`config.mk`:
```
export PLATFORM = ihp-sg13g2
export DESIGN_NAME = wishbone_master
export DESIGN_NICKNAME = d
export VERILOG_FILES = /design/src/rtl/wishbone_master_pkg.sv /design/src/rtl/wb_req_fifo.sv /design/src/rtl/wishbone_master.sv
export SDC_FILE = /design/constraint.sdc
export NUM_CORES = 1
export LEC_CHECK = 0
export BUFFER_PORTS_ARGS = -buffer_cell sg13g2_buf_2
export CELL_PAD_IN_SITES_DETAIL_PLACEMENT = 0
export CELL_PAD_IN_SITES_GLOBAL_PLACEMENT = 1
export CORE_ASPECT_RATIO = 1.4
export CORE_MARGIN = 25
export CORE_UTILIZATION = 44
export CTS_CLUSTER_DIAMETER = 80
export DETAILED_ROUTE_END_ITERATION = 8
export GPL_TIMING_DRIVEN = 0
export PLACE_DENSITY = 0.84
export SLEW_MARGIN = 10
export SYNTH_ARGS = -nofsm -noshare
export SYNTH_HDL_FRONTEND = slang
export SYNTH_HIERARCHICAL = 1
export SYNTH_SLANG_ARGS = --single-unit
```
`constraint.sdc`:
```
create_clock -name clock -period 4.05 [get_ports clock]
set_clock_uncertainty 0.2 [all_clocks]
set_input_delay 0.81 -clock clock [delete_from_list [all_inputs] [get_ports clock]]
set_output_delay 0.81 -clock clock [all_outputs]
set_load 0.02 [all_outputs]
```
`src/rtl/wishbone_master_pkg.sv`:
```
// Shared definitions for the Wishbone master: FSM encoding and request-record layout.
package wishbone_master_pkg;

  typedef enum logic [1:0] {StIdle, StStrobe, StRelease} wb_state_e;

  localparam int unsigned DataWDefault = 64;

  // Request record layout: {we, adr, data[DATA_W-1:0]}
  function automatic int unsigned req_width(int unsigned data_w);
    return data_w + 2;
  endfunction

  function automatic int unsigned adr_offset(int unsigned data_w);
    return data_w;
  endfunction

  function automatic int unsigned we_offset(int unsigned data_w);
    return data_w + 1;
  endfunction

endpackage

```
`src/rtl/wb_req_fifo.sv`:
```
// Synchronous request FIFO with async reset; head entry is visible on rdata while not empty.
module wb_req_fifo #(
  parameter int unsigned Width = 66,
  parameter int unsigned Depth = 4,
  localparam int unsigned PtrW = $clog2(Depth),
  localparam int unsigned CntW = PtrW + 1
) (
  input  logic             clock,
  input  logic             reset,
  input  logic             push,
  input  logic             pop,
  input  logic [Width-1:0] wdata,
  output logic [Width-1:0] rdata,
  output logic             full,
  output logic             empty,
  output logic [CntW-1:0]  count
);

  logic [Width-1:0] mem [Depth];
  logic [PtrW-1:0]  wr_ptr;
  logic [PtrW-1:0]  rd_ptr;
  logic             do_push;
  logic             do_pop;

  assign full    = (count == CntW'(Depth));
  assign empty   = (count == '0);
  assign do_push = push && !full;
  assign do_pop  = pop && !empty;
  assign rdata   = mem[rd_ptr];

  always_ff @(posedge clock) begin
    if (do_push) begin
      mem[wr_ptr] <= wdata;
    end
  end

  // Depth is a power of two, so pointers wrap naturally.
  always_ff @(posedge clock or posedge reset) begin
    if (reset) begin
      wr_ptr <= '0;
      rd_ptr <= '0;
      count  <= '0;
    end else begin
      if (do_push) wr_ptr <= wr_ptr + 1'b1;
      if (do_pop)  rd_ptr <= rd_ptr + 1'b1;
      if (do_push && !do_pop) begin
        count <= count + 1'b1;
      end else if (do_pop && !do_push) begin
        count <= count - 1'b1;
      end
    end
  end

endmodule

```
`src/rtl/wishbone_master.sv`:
```
// Queues host requests and issues them one at a time as Wishbone classic cycles with timeout.
module wishbone_master
  import wishbone_master_pkg::*;
#(
  parameter int unsigned DATA_W     = DataWDefault,
  parameter int unsigned FIFO_DEPTH = 4,
  parameter int unsigned TIMEOUT    = 16
) (
  input  logic              clock,
  input  logic              reset,
  input  logic              req_valid,
  output logic              req_ready,
  input  logic              req_we,
  input  logic              req_adr,
  input  logic [DATA_W-1:0] req_data,
  output logic              rsp_valid,
  output logic [DATA_W-1:0] rsp_data,
  output logic              rsp_error,
  output logic              we_o,
  output logic              adr_o,
  output logic              strobe_o,
  output logic [DATA_W-1:0] wb_data_o,
  input  logic [DATA_W-1:0] wb_data_i,
  input  logic              ack_i,
  output logic              busy
);

  localparam int unsigned ReqW   = req_width(DATA_W);
  localparam int unsigned AdrOff = adr_offset(DATA_W);
  localparam int unsigned WeOff  = we_offset(DATA_W);
  localparam int unsigned CntW   = $clog2(FIFO_DEPTH) + 1;
  localparam int unsigned TmrW   = $clog2(TIMEOUT);

  wb_state_e         state;
  logic [TmrW-1:0]   timer;
  logic [ReqW-1:0]   head;
  logic              fifo_full;
  logic              fifo_empty;
  logic [CntW-1:0]   fifo_count;
  logic              pop;

  assign req_ready = (fifo_count != CntW'(FIFO_DEPTH));
  assign pop       = (state == StIdle) && !fifo_empty;
  assign busy      = !fifo_empty || (state != StIdle);

  wb_req_fifo #(
    .Width (ReqW),
    .Depth (FIFO_DEPTH)
  ) u_fifo (
    .clock (clock),
    .reset (reset),
    .push  (req_valid && !fifo_full),
    .pop   (pop),
    .wdata ({req_we, req_adr, req_data}),
    .rdata (head),
    .full  (fifo_full),
    .empty (fifo_empty),
    .count (fifo_count)
  );

  always_ff @(posedge clock or posedge reset) begin
    if (reset) begin
      state     <= StIdle;
      timer     <= '0;
      strobe_o  <= 1'b0;
      we_o      <= 1'b0;
      adr_o     <= 1'b0;
      wb_data_o <= '0;
      rsp_valid <= 1'b0;
      rsp_data  <= '0;
      rsp_error <= 1'b0;
    end else begin
      unique case (state)
        StIdle: begin
          rsp_valid <= 1'b0;
          if (!fifo_empty) begin
            we_o      <= head[WeOff];
            adr_o     <= head[AdrOff];
            wb_data_o <= head[DATA_W-1:0];
            strobe_o  <= 1'b1;
            timer     <= '0;
            state     <= StStrobe;
          end
        end
        StStrobe: begin
          // Ack takes priority over a timeout expiring on the same edge.
          if (ack_i || timer == TmrW'(TIMEOUT - 1)) begin
            rsp_data  <= (ack_i && !we_o) ? wb_data_i : '0;
            rsp_error <= !ack_i;
            rsp_valid <= 1'b1;
            strobe_o  <= 1'b0;
            we_o      <= 1'b0;
            adr_o     <= 1'b0;
            wb_data_o <= '0;
            state     <= StRelease;
          end else begin
            timer <= timer + 1'b1;
          end
        end
        StRelease: begin
          rsp_valid <= 1'b0;
          state     <= StIdle;
        end
        default: state <= StIdle;
      endcase
    end
  end

endmodule

```
==> impl_metrics.ini, run 1 <==
[outcome]
status = finished, final reports clean

[clocking]
root_buffer = buf_16
h-tree-depth = 3
hold_buffers = 0
cts_tree = done
cts_setup_buffers = 0
clk_path_buf_depth = 3
clkTransAtPathRegs_ns = 0.03
worstSkewPairLatency_ns = 0.29
cts.sinks = 410
cts-buffers-inserted = 61
cts_resized = 0

[power_and_ir_drop]
p_per_area_mw_per_mm2 = 425.5
switchingPower_mw = 4.179
seqPwrFrac = 0.506
internal_power_mw = 13.29
pwr-share-comb = 0.291
p_sw_frac = 0.2393
p_leak_nw = 2386
clkPwrFrac = 0.203
irDropWorstVdd_mv = 4.765

[placement]
port_buffers = 267
dp_hpwl_mm = 56.22
gp_congestion = 0.6042

[detailed_routing]
dr.first_iter.drc_count = 462
drt_pass1_iterations = 4
drt-wirelength-per-cell_um = 35.14
dr_total_vias = 11817
wl_mm = 70.91
via_per_inst = 5.856
drc = 0
ant_nets = 0

[timing]
fanout_violations = 0
max_slew_margin = 0.8087
min_period_ns = 2.717
fmax_mhz = 368.1
hold_viol_final = 0
fin_crit_sh = 0.6708
timing.hold.ws_ns = 0.08909
tightestPinTransition_ns = 0.4796
slew_viol_final = 0
setup-violations-final = 0
rsz0062_at_grt = false

[yosys]
synth_top_area_cell = dfrbpq_1
ys_types = 34
synth.area.top_cells = dfrbpq_1 61%, mux2_1 15%, mux4_1 7.6%
synth_seq_cells = 410
yosysWarnings = 4
synthesis.area_mm2 = 0.03294
synth_seq_area_share = 0.6097
syn_area_per_cell_um2 = 25.17
synth_top_flop_cell = dfrbpq_1
syn-instance-count = 1309
yosys.area.top_type_share = 0.6097

[critical_path]
start_kind = register
r2r-start = u_fifo/count[0]$_DFFE_PP0P_
slowest_delay_ns = 0.35
setup.worst_path.class = register to register
worstSetupStartpoint = u_fifo/count[0]$_DFFE_PP0P_
crit_path_end_kind = register
worst-path-buf-inv = 7
crit_slowest_cell = buf_1
cp.arrival_ns = 2.68
crit_chain = buf_8 > buf_1 > nand2b_2 > nor2_2 > nor2b_1 > buf_2 > o21ai_1 > nor3_2 > buf_8 > buf_1 > buf_8 > buf_1 > mux2_1
cp_data_required_time_ns = 4.01
path_delay_family = buffers and inverters
critPathMaxFanout = 8

[global_route]
grt_pass1_vias = 13082
grt_max_degree = 9
antenna_found_initial = 0
grt_usage = 0.08747
grt_pass1_wl_mm = 104.4
overflow = 0

[hold_path]
holdCritStartpoint = wb_data_o[21]$_DFFE_PP0P_
worst_hold_path_type = register to register

[layout]
layout-drive-gt1-share = 0.2086
fillCellCount = 3713
syn2layout_area_growth_pct = 24.61
final_common_cell = dfrbpq_1
final_cell_mix = 410 x dfrbpq_1, 299 x buf_2, 265 x mux2_1
multi_input_area_mm2 = 0.01101
diodes = 0
regArea_mm2 = 0.02009
final_nets = 2147
utilization = 0.5545

[floorplanning]
ios = 269
rows = 85
dieWidth_um = 281.3
core_mm2 = 0.07403
die_y_um = 373.8
start_util = 0.4450
tap-cell-count = 0
die_area_mm2 = 0.1051

[flow_run]
maxCapViolations = 0
[final timing paths]
kind / endpoint / slack [ns] / cells after the start
worst max-delay path: u_fifo/mem[0][30]$_DFFE_PP_ / 1.33 / 13
worst min-delay path: wb_data_o[21]$_DFFE_PP0P_ / 0.09 / 2
worst max register to register: u_fifo/mem[0][30]$_DFFE_PP_ / 1.33 / 13
worst min register to register: wb_data_o[21]$_DFFE_PP0P_ / 0.09 / 2
max in group asynchronous: wb_data_o[50]$_DFFE_PP0P_ / 1.73 / 7
min in group asynchronous: u_fifo/wr_ptr[0]$_DFFE_PP0P_ / 0.73 / 2
[synth_stat cells, types with 2 or more instances]
library cell	n
nor3_2	3
nand3_1	3
mux4_1	66
nand2_1	140
buf_8	32
buf_2	32
nand2b_1	5
buf_1	18
xnor2_1	4
a21o_1	68
a21oi_1	5
or3_1	3
buf_4	14
inv_1	72
nor3_1	70
and4_1	2
nor2b_1	6
o21ai_1	71
mux2_1	265
a22oi_1	2
dfrbpq_1	410
nand3b_1	4
nor2_1	3
[registers in the layout (all words and copies together), names as in the netlist]
register       cells
u_fifo/mem       264
strobe_o           1
timer              4
u_fifo/rd_ptr      2
we_o               1
adr_o              1
state              2
u_fifo/count       3
rsp_valid          1
wb_data_o         64
rsp_error          1
u_fifo/wr_ptr      2
rsp_data          64
[final cells by class]
cell class              count  share of cell area
clock buffers              65             0.07182
plain buffers              97             0.03470
tie cells                 264             0.04667
flip-flops and latches    410              0.4893
repair buffers            378             0.07863
inverters                  74             0.01025
clock inverters             3           0.0005304
multi-input cells         727              0.2681
[logic make-up after synthesis]
kind of cell | Yosys count | synth area share
XOR/XNOR | 4 | 0.001762
AO/OA/AOI/OAI | 147 | 0.04824
flip-flops | 410 | 0.6097
buffers and inverters | 171 | 0.05601
other | 1 | 0.0002203
multiplexers | 331 | 0.2223
AND/OR/NAND/NOR | 245 | 0.06179
[metal layers]
| metal | up-vias | wire length [um] | share of wire | global-route usage |
|---|---|---|---|---|
| Metal2 | 5541 | 35900 | 0.51 | 0.2073 |
| Metal5 | - | 141 | 0.0020 | 0 |
| Metal1 | 6155 | - | - | - |
| Metal3 | 119 | 33640 | 0.47 | 0.1484 |
| Metal4 | 2 | 1220 | 0.017 | 0 |
[metrics by stage]
stage / setup TNS [ns] / area, um2 / total power [mW] / std cells / worst slack, ns
final: 0 / 41050 / 17.47 / 2018 / 1.333
after detailed placement: 0 / 38080 / 14.02 / 1950 / 0.9962
after floorplan: 0 / 34850 / 12.27 / 1572 / 0.4596
after CTS: 0 / 41050 / 17.58 / 2018 / 1.273
after global routing: 0 / 41050 / 18.20 / 2018 / 1.116
after global placement: -111.28 / 37280 / 13.65 / 1839 / -0.8842
[power by group through the flow]
stage          Sequential, mW  Combinational, mW  Clock, mW
6_report                 8.84               5.09       3.54
4_1_cts                  8.86               5.16       3.56
5_1_grt                  8.99               5.51       3.70
3_5_place_dp             8.90               5.12          0
3_3_place_gp             8.84               4.82          0
2_1_floorplan            8.99               3.27          0
[worst register-to-register path, delay by kind of cell, from the launching register on]
kind                   cells  stage delay [ns]
AOI/OAI and AO/OA          1             0.14
buffers and inverters      7             1.29
DFF                        1             0.20
muxes                      1             0.23
and+or+nand+nor            4             0.55
No activity file was read; power rests on OpenSTA's default activity.
==> inputs of run 2 (changes only) <==
Settings changed: ABC_AREA from default to 1, PLACE_DENSITY 0.84 to 0.87.
Clock period 4.05 ns to 2.6 ns, I/O delays scaled along.
==> impl_metrics.ini, run 2 <==
[hold_path]
holdPathEnd = u_fifo/mem[2][34]$_DFFE_PP_
holdCritStartpoint = u_fifo/mem[2][34]$_DFFE_PP_
worst_hold_path_type = register to register
worstHoldPathCells = 2

[power_and_ir_drop]
p_per_area_mw_per_mm2 = 635.1
p_leak_nw = 2435
total_power_mw = 27.32
irDropWorstVdd_mv = 16.00

[yosys]
yosysWarnings = 4
syn-instance-count = 1969
synth_top_flop_cell = dfrbpq_1
synth_most_common_cell = nand2_1
synth.area.top_cells = dfrbpq_1 58%, nand2_1 12%, o21ai_1 8.7%
ys_types = 26
yosys-top-cells-count = 550 x nand2_1, 410 x dfrbpq_1, 331 x o21ai_1
synth_seq_cells = 410
synth_seq_area_share = 0.5843
yosys.area.top_type_share = 0.5843
synthesis.area_mm2 = 0.03438
syn_area_per_cell_um2 = 17.46
synth_top_area_cell = dfrbpq_1

[floorplanning]
die_area_mm2 = 0.1090
rows = 87
die_y_um = 380.7
core_mm2 = 0.07751
ios = 269
dieWidth_um = 286.2
start_util = 0.4435
tap-cell-count = 0

[detailed_routing]
dr.first_iter.drc_count = 1101
drc = 0
drt-wirelength-per-cell_um = 31.70
ant_nets = 0
dr_total_vias = 16343
via_per_inst = 5.965
wl_mm = 86.86
drt_pass1_iterations = 5

[timing]
fin_setup_tns_ns = 0
min_period_ns = 2.366
fmax_mhz = 422.7
fin_crit_sh = 0.9098
slew_viol_final = 0
tightestPinTransition_ns = 0.7537
max_slew_margin = 0.6994
fanout_violations = 0
setup-violations-final = 0
hold_viol_final = 0
rsz0062_at_grt = false

[layout]
final_nets = 2869
regMostFlops = u_fifo/mem
layout-drive-gt1-share = 0.1646
final_cell_mix = 550 x nand2_1, 410 x dfrbpq_1, 331 x o21ai_1
top_regs = u_fifo/mem (264), rsp_data (64), wb_data_o (64)
largest_reg_flops = 264
final_common_cell = nand2_1
diodes = 0
syn2layout_area_growth_pct = 25.11

[critical_path]
crit_slowest_cell = buf_1
cp.arrival_ns = 2.31
r2r-start = u_fifo/count[0]$_DFFE_PP0P_
start_kind = register
worst-path-buf-inv = 7
r2r-end = u_fifo/mem[0][35]$_DFFE_PP_
crit_chain = nor2_2 > nand2_1 > inv_1 > nor2b_1 > inv_1 > a21oi_2 > nand3_1 > buf_8 > buf_16 > buf_1 > buf_16 > buf_1 > nand2_1 > o21ai_1
slowest_delay_ns = 0.56
setup.worst_path.class = register to register
r2r_cells = 14
path_delay_family = buffers and inverters
crit_path_end_kind = register
rrSetupSlack_ns = 0.23
critPathMaxFanout = 8
cp_data_required_time_ns = 2.55

[flow_run]
maxCapViolations = 0

[clocking]
cts-buffers-inserted = 62
worstSkewPairLatency_ns = 0.29
cts_resized = 0
h-tree-depth = 3
cts_tree = done
clk_path_buf_depth = 3
clkTransAtPathRegs_ns = 0.02
root_buffer = buf_16
cts.sinks = 410
cts_setup_buffers = 0
hold_buffers = 0

[outcome]
status = finished, final reports clean

[global_route]
overflow = 0
grt_pass1_vias = 16700
grt_pass1_wl_mm = 126.5
grt_max_degree = 9
antenna_found_initial = 0
grt_usage = 0.1020

[placement]
gp_congestion = 0.6132
port_buffers = 267
dp_hpwl_mm = 68.88
## run 2: changes by cell type after synthesis, moves of 67 or more
cell / before / now
a21o_1: 68 / 1
a21oi_1: 5 / 133
inv_1: 72 / 150
mux2_1: 265 / 1
nand2_1: 140 / 550
nand3_1: 3 / 78
o21ai_1: 71 / 331
## run 2: logic make-up (layout without fill, tap and decap cells)
| logic type | count (synthesis) | after routing | synth area share |
|---|---|---|---|
| AOI/OAI and AO/OA | 533 | 533 | 0.1445 |
| xor gates and xnor gates | 5 | 5 | 0.002111 |
| buffers and inverters | 306 | 814 | 0.1055 |
| DFF | 410 | 410 | 0.5843 |
| muxes | 1 | 1 | 0.0005279 |
| other | 1 | 264 | 0.0002111 |
| and+or+nand+nor | 713 | 713 | 0.1628 |
## run 2: how the worst max path moves through the flow
stage                                      startpoint                     endpoint  slack, ns  cells past startpoint
after CTS                 u_fifo/count[0]$_DFFE_PP0P_  u_fifo/mem[0][35]$_DFFE_PP_       0.20                     14
final                     u_fifo/count[0]$_DFFE_PP0P_  u_fifo/mem[0][35]$_DFFE_PP_       0.23                     14
after global routing      u_fifo/count[0]$_DFFE_PP0P_  u_fifo/mem[0][21]$_DFFE_PP_       0.03                     14
after detailed placement                    req_valid   u_fifo/mem[0][9]$_DFFE_PP_     -0.001                     11
after floorplan                                 reset            adr_o$_DFFE_PP0P_       0.46                      1
after global placement                          reset    wb_data_o[54]$_DFFE_PP0P_      -0.29                      2
## run 2: metrics by stage
| stage | instances | hold WS (ns) | setup WS [ns] | cell area, um2 | utilization |
|---|---|---|---|---|---|
| 2_1_floorplan | 2232 | 0.06623 | 0.4597 | 36290 | - |
| 3_3_place_gp | 2499 | 0.07679 | -0.2913 | 38710 | 0.4994 |
| 3_5_place_dp | 2671 | 0.08103 | -0.001073 | 39960 | 0.5155 |
| 4_1_cts | 2740 | 0.08865 | 0.1999 | 43010 | 0.5549 |
| 5_1_grt | 2740 | 0.09959 | 0.02564 | 43010 | 0.5549 |
| 6_report | 2740 | 0.08618 | 0.2344 | 43010 | 0.5549 |
## run 2: layer usage
metal   routed length [um]  vias to the layer above  GRT usage
Metal1                   -                     8187          -
Metal2               42700                     7683     0.2458
Metal3               40990                      462     0.1691
Metal4                3117                       11  0.0003143
Metal5                  52                        -          0
## run 2: where the power goes
group / total (mW) / internal, mW / switching, mW
clock network: 5.66 / 3.74 / 1.91
logic: 8.29 / 3.20 / 5.09
registers: 13.4 / 12.5 / 0.902
## run 2: final cells by class
cell class | count | area, um2
buffer | 156 | 2811
clock buffer | 67 | 3039
clock inverter | 2 | 12.70
fill | 4255 | 34500
inverter | 150 | 818.3
multi-input combinational | 1252 | 10660
sequential | 410 | 20090
tie | 264 | 1916
timing repair buffer | 439 | 3671
## run 2: worst reg2reg max path, stage delays in order (launching register included)
cell and delay (ns):
dfrbpq_1 0.20, nor2_2 0.13, nand2_1 0.09, inv_1 0.04
nor2b_1 0.04, inv_1 0.04, a21oi_2 0.06, nand3_1 0.09
buf_8 0.11, buf_16 0.07, buf_1 0.56, buf_16 0.23
buf_1 0.20, nand2_1 0.10, o21ai_1 0.06
==> inputs of run 3 (changes only) <==
Settings changed: ABC_AREA 1 to 0, PLACE_DENSITY 0.87 to 0.84.
==> impl_metrics.ini, run 3 (same netlist as run 1, synthesis figures left out) <==
[global_route]
top_usage_layer = Metal2
use_metal4 = 0.0002857
metal3_usage = 0.1462
grt_max_degree = 9
grt_pass1_vias = 12938
grt_usage = 0.08686
antenna_found_initial = 0
overflow = 0
grt_pass1_wl_mm = 103.6
grt_use_metal2 = 0.2071

[critical_path]
crit_chain = buf_8 > buf_1 > nand2b_2 > nor2_2 > nor2b_1 > buf_2 > o21ai_1 > nor3_2 > buf_8 > buf_2 > buf_8 > buf_1 > mux2_1
critPathMaxFanout = 8
setup.worst_path.class = register to register
r2r-end = u_fifo/mem[2][50]$_DFFE_PP_
crit_top_cell = buf_8
cp_data_required_time_ns = 2.56
cp.arrival_ns = 2.40
r2r_cells = 13
worst-path-buf-inv = 7
rrSetupSlack_ns = 0.16
r2r-start = u_fifo/count[0]$_DFFE_PP0P_
slowest_delay_ns = 0.27
path_delay_family = buffers and inverters
start_kind = register
crit_path_end_kind = register
crit_slowest_cell = buf_1

[layout]
final_common_cell = dfrbpq_1
top_regs = u_fifo/mem (264), rsp_data (64), wb_data_o (64)
final_cell_mix = 410 x dfrbpq_1, 304 x buf_2, 265 x mux2_1
largest_reg_flops = 264
regMostFlops = u_fifo/mem
fillCellCount = 3751
utilization = 0.5553
multi_input_area_mm2 = 0.01101
layout-drive-gt1-share = 0.2101
regArea_mm2 = 0.02009
diodes = 0
syn2layout_area_growth_pct = 24.78
final_nets = 2151

[floorplanning]
dieWidth_um = 281.3
tap-cell-count = 0
die_area_mm2 = 0.1051
ios = 269
rows = 85
core_mm2 = 0.07403
die_y_um = 373.8
start_util = 0.4450

[placement]
port_buffers = 267
pre_cts_ws_ns = -0.1057
gp_congestion = 0.6059
dp_hpwl_mm = 55.77

[power_and_ir_drop]
p_per_area_mw_per_mm2 = 662.8
irDropWorstVdd_mv = 10.41
total_power_mw = 27.25
p_leak_nw = 2380

[timing]
tightestPinTransition_ns = 0.4735
fanout_violations = 0
rsz0062_at_grt = false
min_period_ns = 2.440
hold_viol_final = 0
timing.hold.ws_ns = 0.08960
slew_viol_final = 0
setup-violations-final = 0
fin_crit_sh = 0.9384
setup_ws_ns = 0.1601
max_slew_margin = 0.8112
fmax_mhz = 409.9
fin_setup_tns_ns = 0

[clocking]
hold_buffers = 0
clk_path_buf_depth = 3
cts_tree = done
h-tree-depth = 3
worstSkewPairLatency_ns = 0.29
clkTransAtPathRegs_ns = 0.03
cts.sinks = 410
cts-buffers-inserted = 61
root_buffer = buf_16

[detailed_routing]
wl_mm = 70.97
drt-wirelength-per-cell_um = 35.08
dr_total_vias = 11779
drt_pass1_iterations = 4
drc = 0
via_per_inst = 5.823
ant_nets = 0
dr.first_iter.drc_count = 476

[flow_run]
maxCapViolations = 0

[hold_path]
holdPathEnd = strobe_o$_DFFE_PP0P_
holdCritStartpoint = strobe_o$_DFFE_PP0P_
worstHoldPathCells = 2
worst_hold_path_type = register to register

[outcome]
status = finished, final reports clean
## run 3: changes by cell type in the layout (fill, tap and decap cells not counted), sizes merged, moves of 66 or more
| cell | delta |
|---|---|
| a21o | +67 |
| a21oi | -130 |
| buf | -117 |
| inv | -75 |
| mux2 | +264 |
| mux4 | +66 |
| nand2 | -413 |
| nand3 | -75 |
| nor3 | +69 |
| o21ai | -260 |
## run 3: routing by layer
layer,wire length (um),vias up
Metal3,33430,114
Metal4,763,2
Metal2,36760,5482
Metal1,-,6181
Metal5,18,-
## run 3: power breakdown
part	internal (mW)	total (mW)	switching [mW]
Clock	3.66	5.53	1.86
Combinational	4.28	7.94	3.66
Sequential	12.8	13.8	1.00
## run 3: worst max path at each step
stage	start	end	slack [ns]	depth (start not counted)
5_1_grt	u_fifo/count[0]$_DFFE_PP0P_	u_fifo/mem[2][50]$_DFFE_PP_	0.04	13
4_1_cts	u_fifo/count[0]$_DFFE_PP0P_	u_fifo/mem[0][17]$_DFFE_PP_	0.07	13
2_1_floorplan	reset	adr_o$_DFFE_PP0P_	0.46	1
3_3_place_gp	reset	rsp_data[47]$_DFFE_PP0P_	-0.35	2
3_5_place_dp	req_valid	u_fifo/mem[0][34]$_DFFE_PP_	-0.11	10
6_report	u_fifo/count[0]$_DFFE_PP0P_	u_fifo/mem[2][50]$_DFFE_PP_	0.16	13
## run 3: final cells by class
cell class | instances | area share
sequential | 410 | 0.4886
multi-input combinational | 727 | 0.2677
timing repair buffer | 382 | 0.07945
clock buffer | 66 | 0.07230
tie | 264 | 0.04661
buffer | 97 | 0.03465
inverter | 74 | 0.01028
clock inverter | 3 | 0.0003972
## run 3: repair_timing
| action | 4_1_cts | 5_1_grt |
|---|---|---|
| pin swaps | 0 | 1 |
| setup endpoints to repair | 52 | 66 |
| gates resized for setup | 3 | 2 |
| setup buffers | 0 | 1 |
## run 3: worst min-delay path, stage by stage, from the launching register on
cell	delay, ns
dfrbpq_1	0.17
inv_1	0.03
a21oi_1	0.05
## run 3: per-stage QoR
stage	std cells	cell area (um2)
global placement	1839	37280
finish	2023	41110
global route	2023	41110
floorplan	1572	34850
CTS	2022	41100
detailed placement	1953	38100
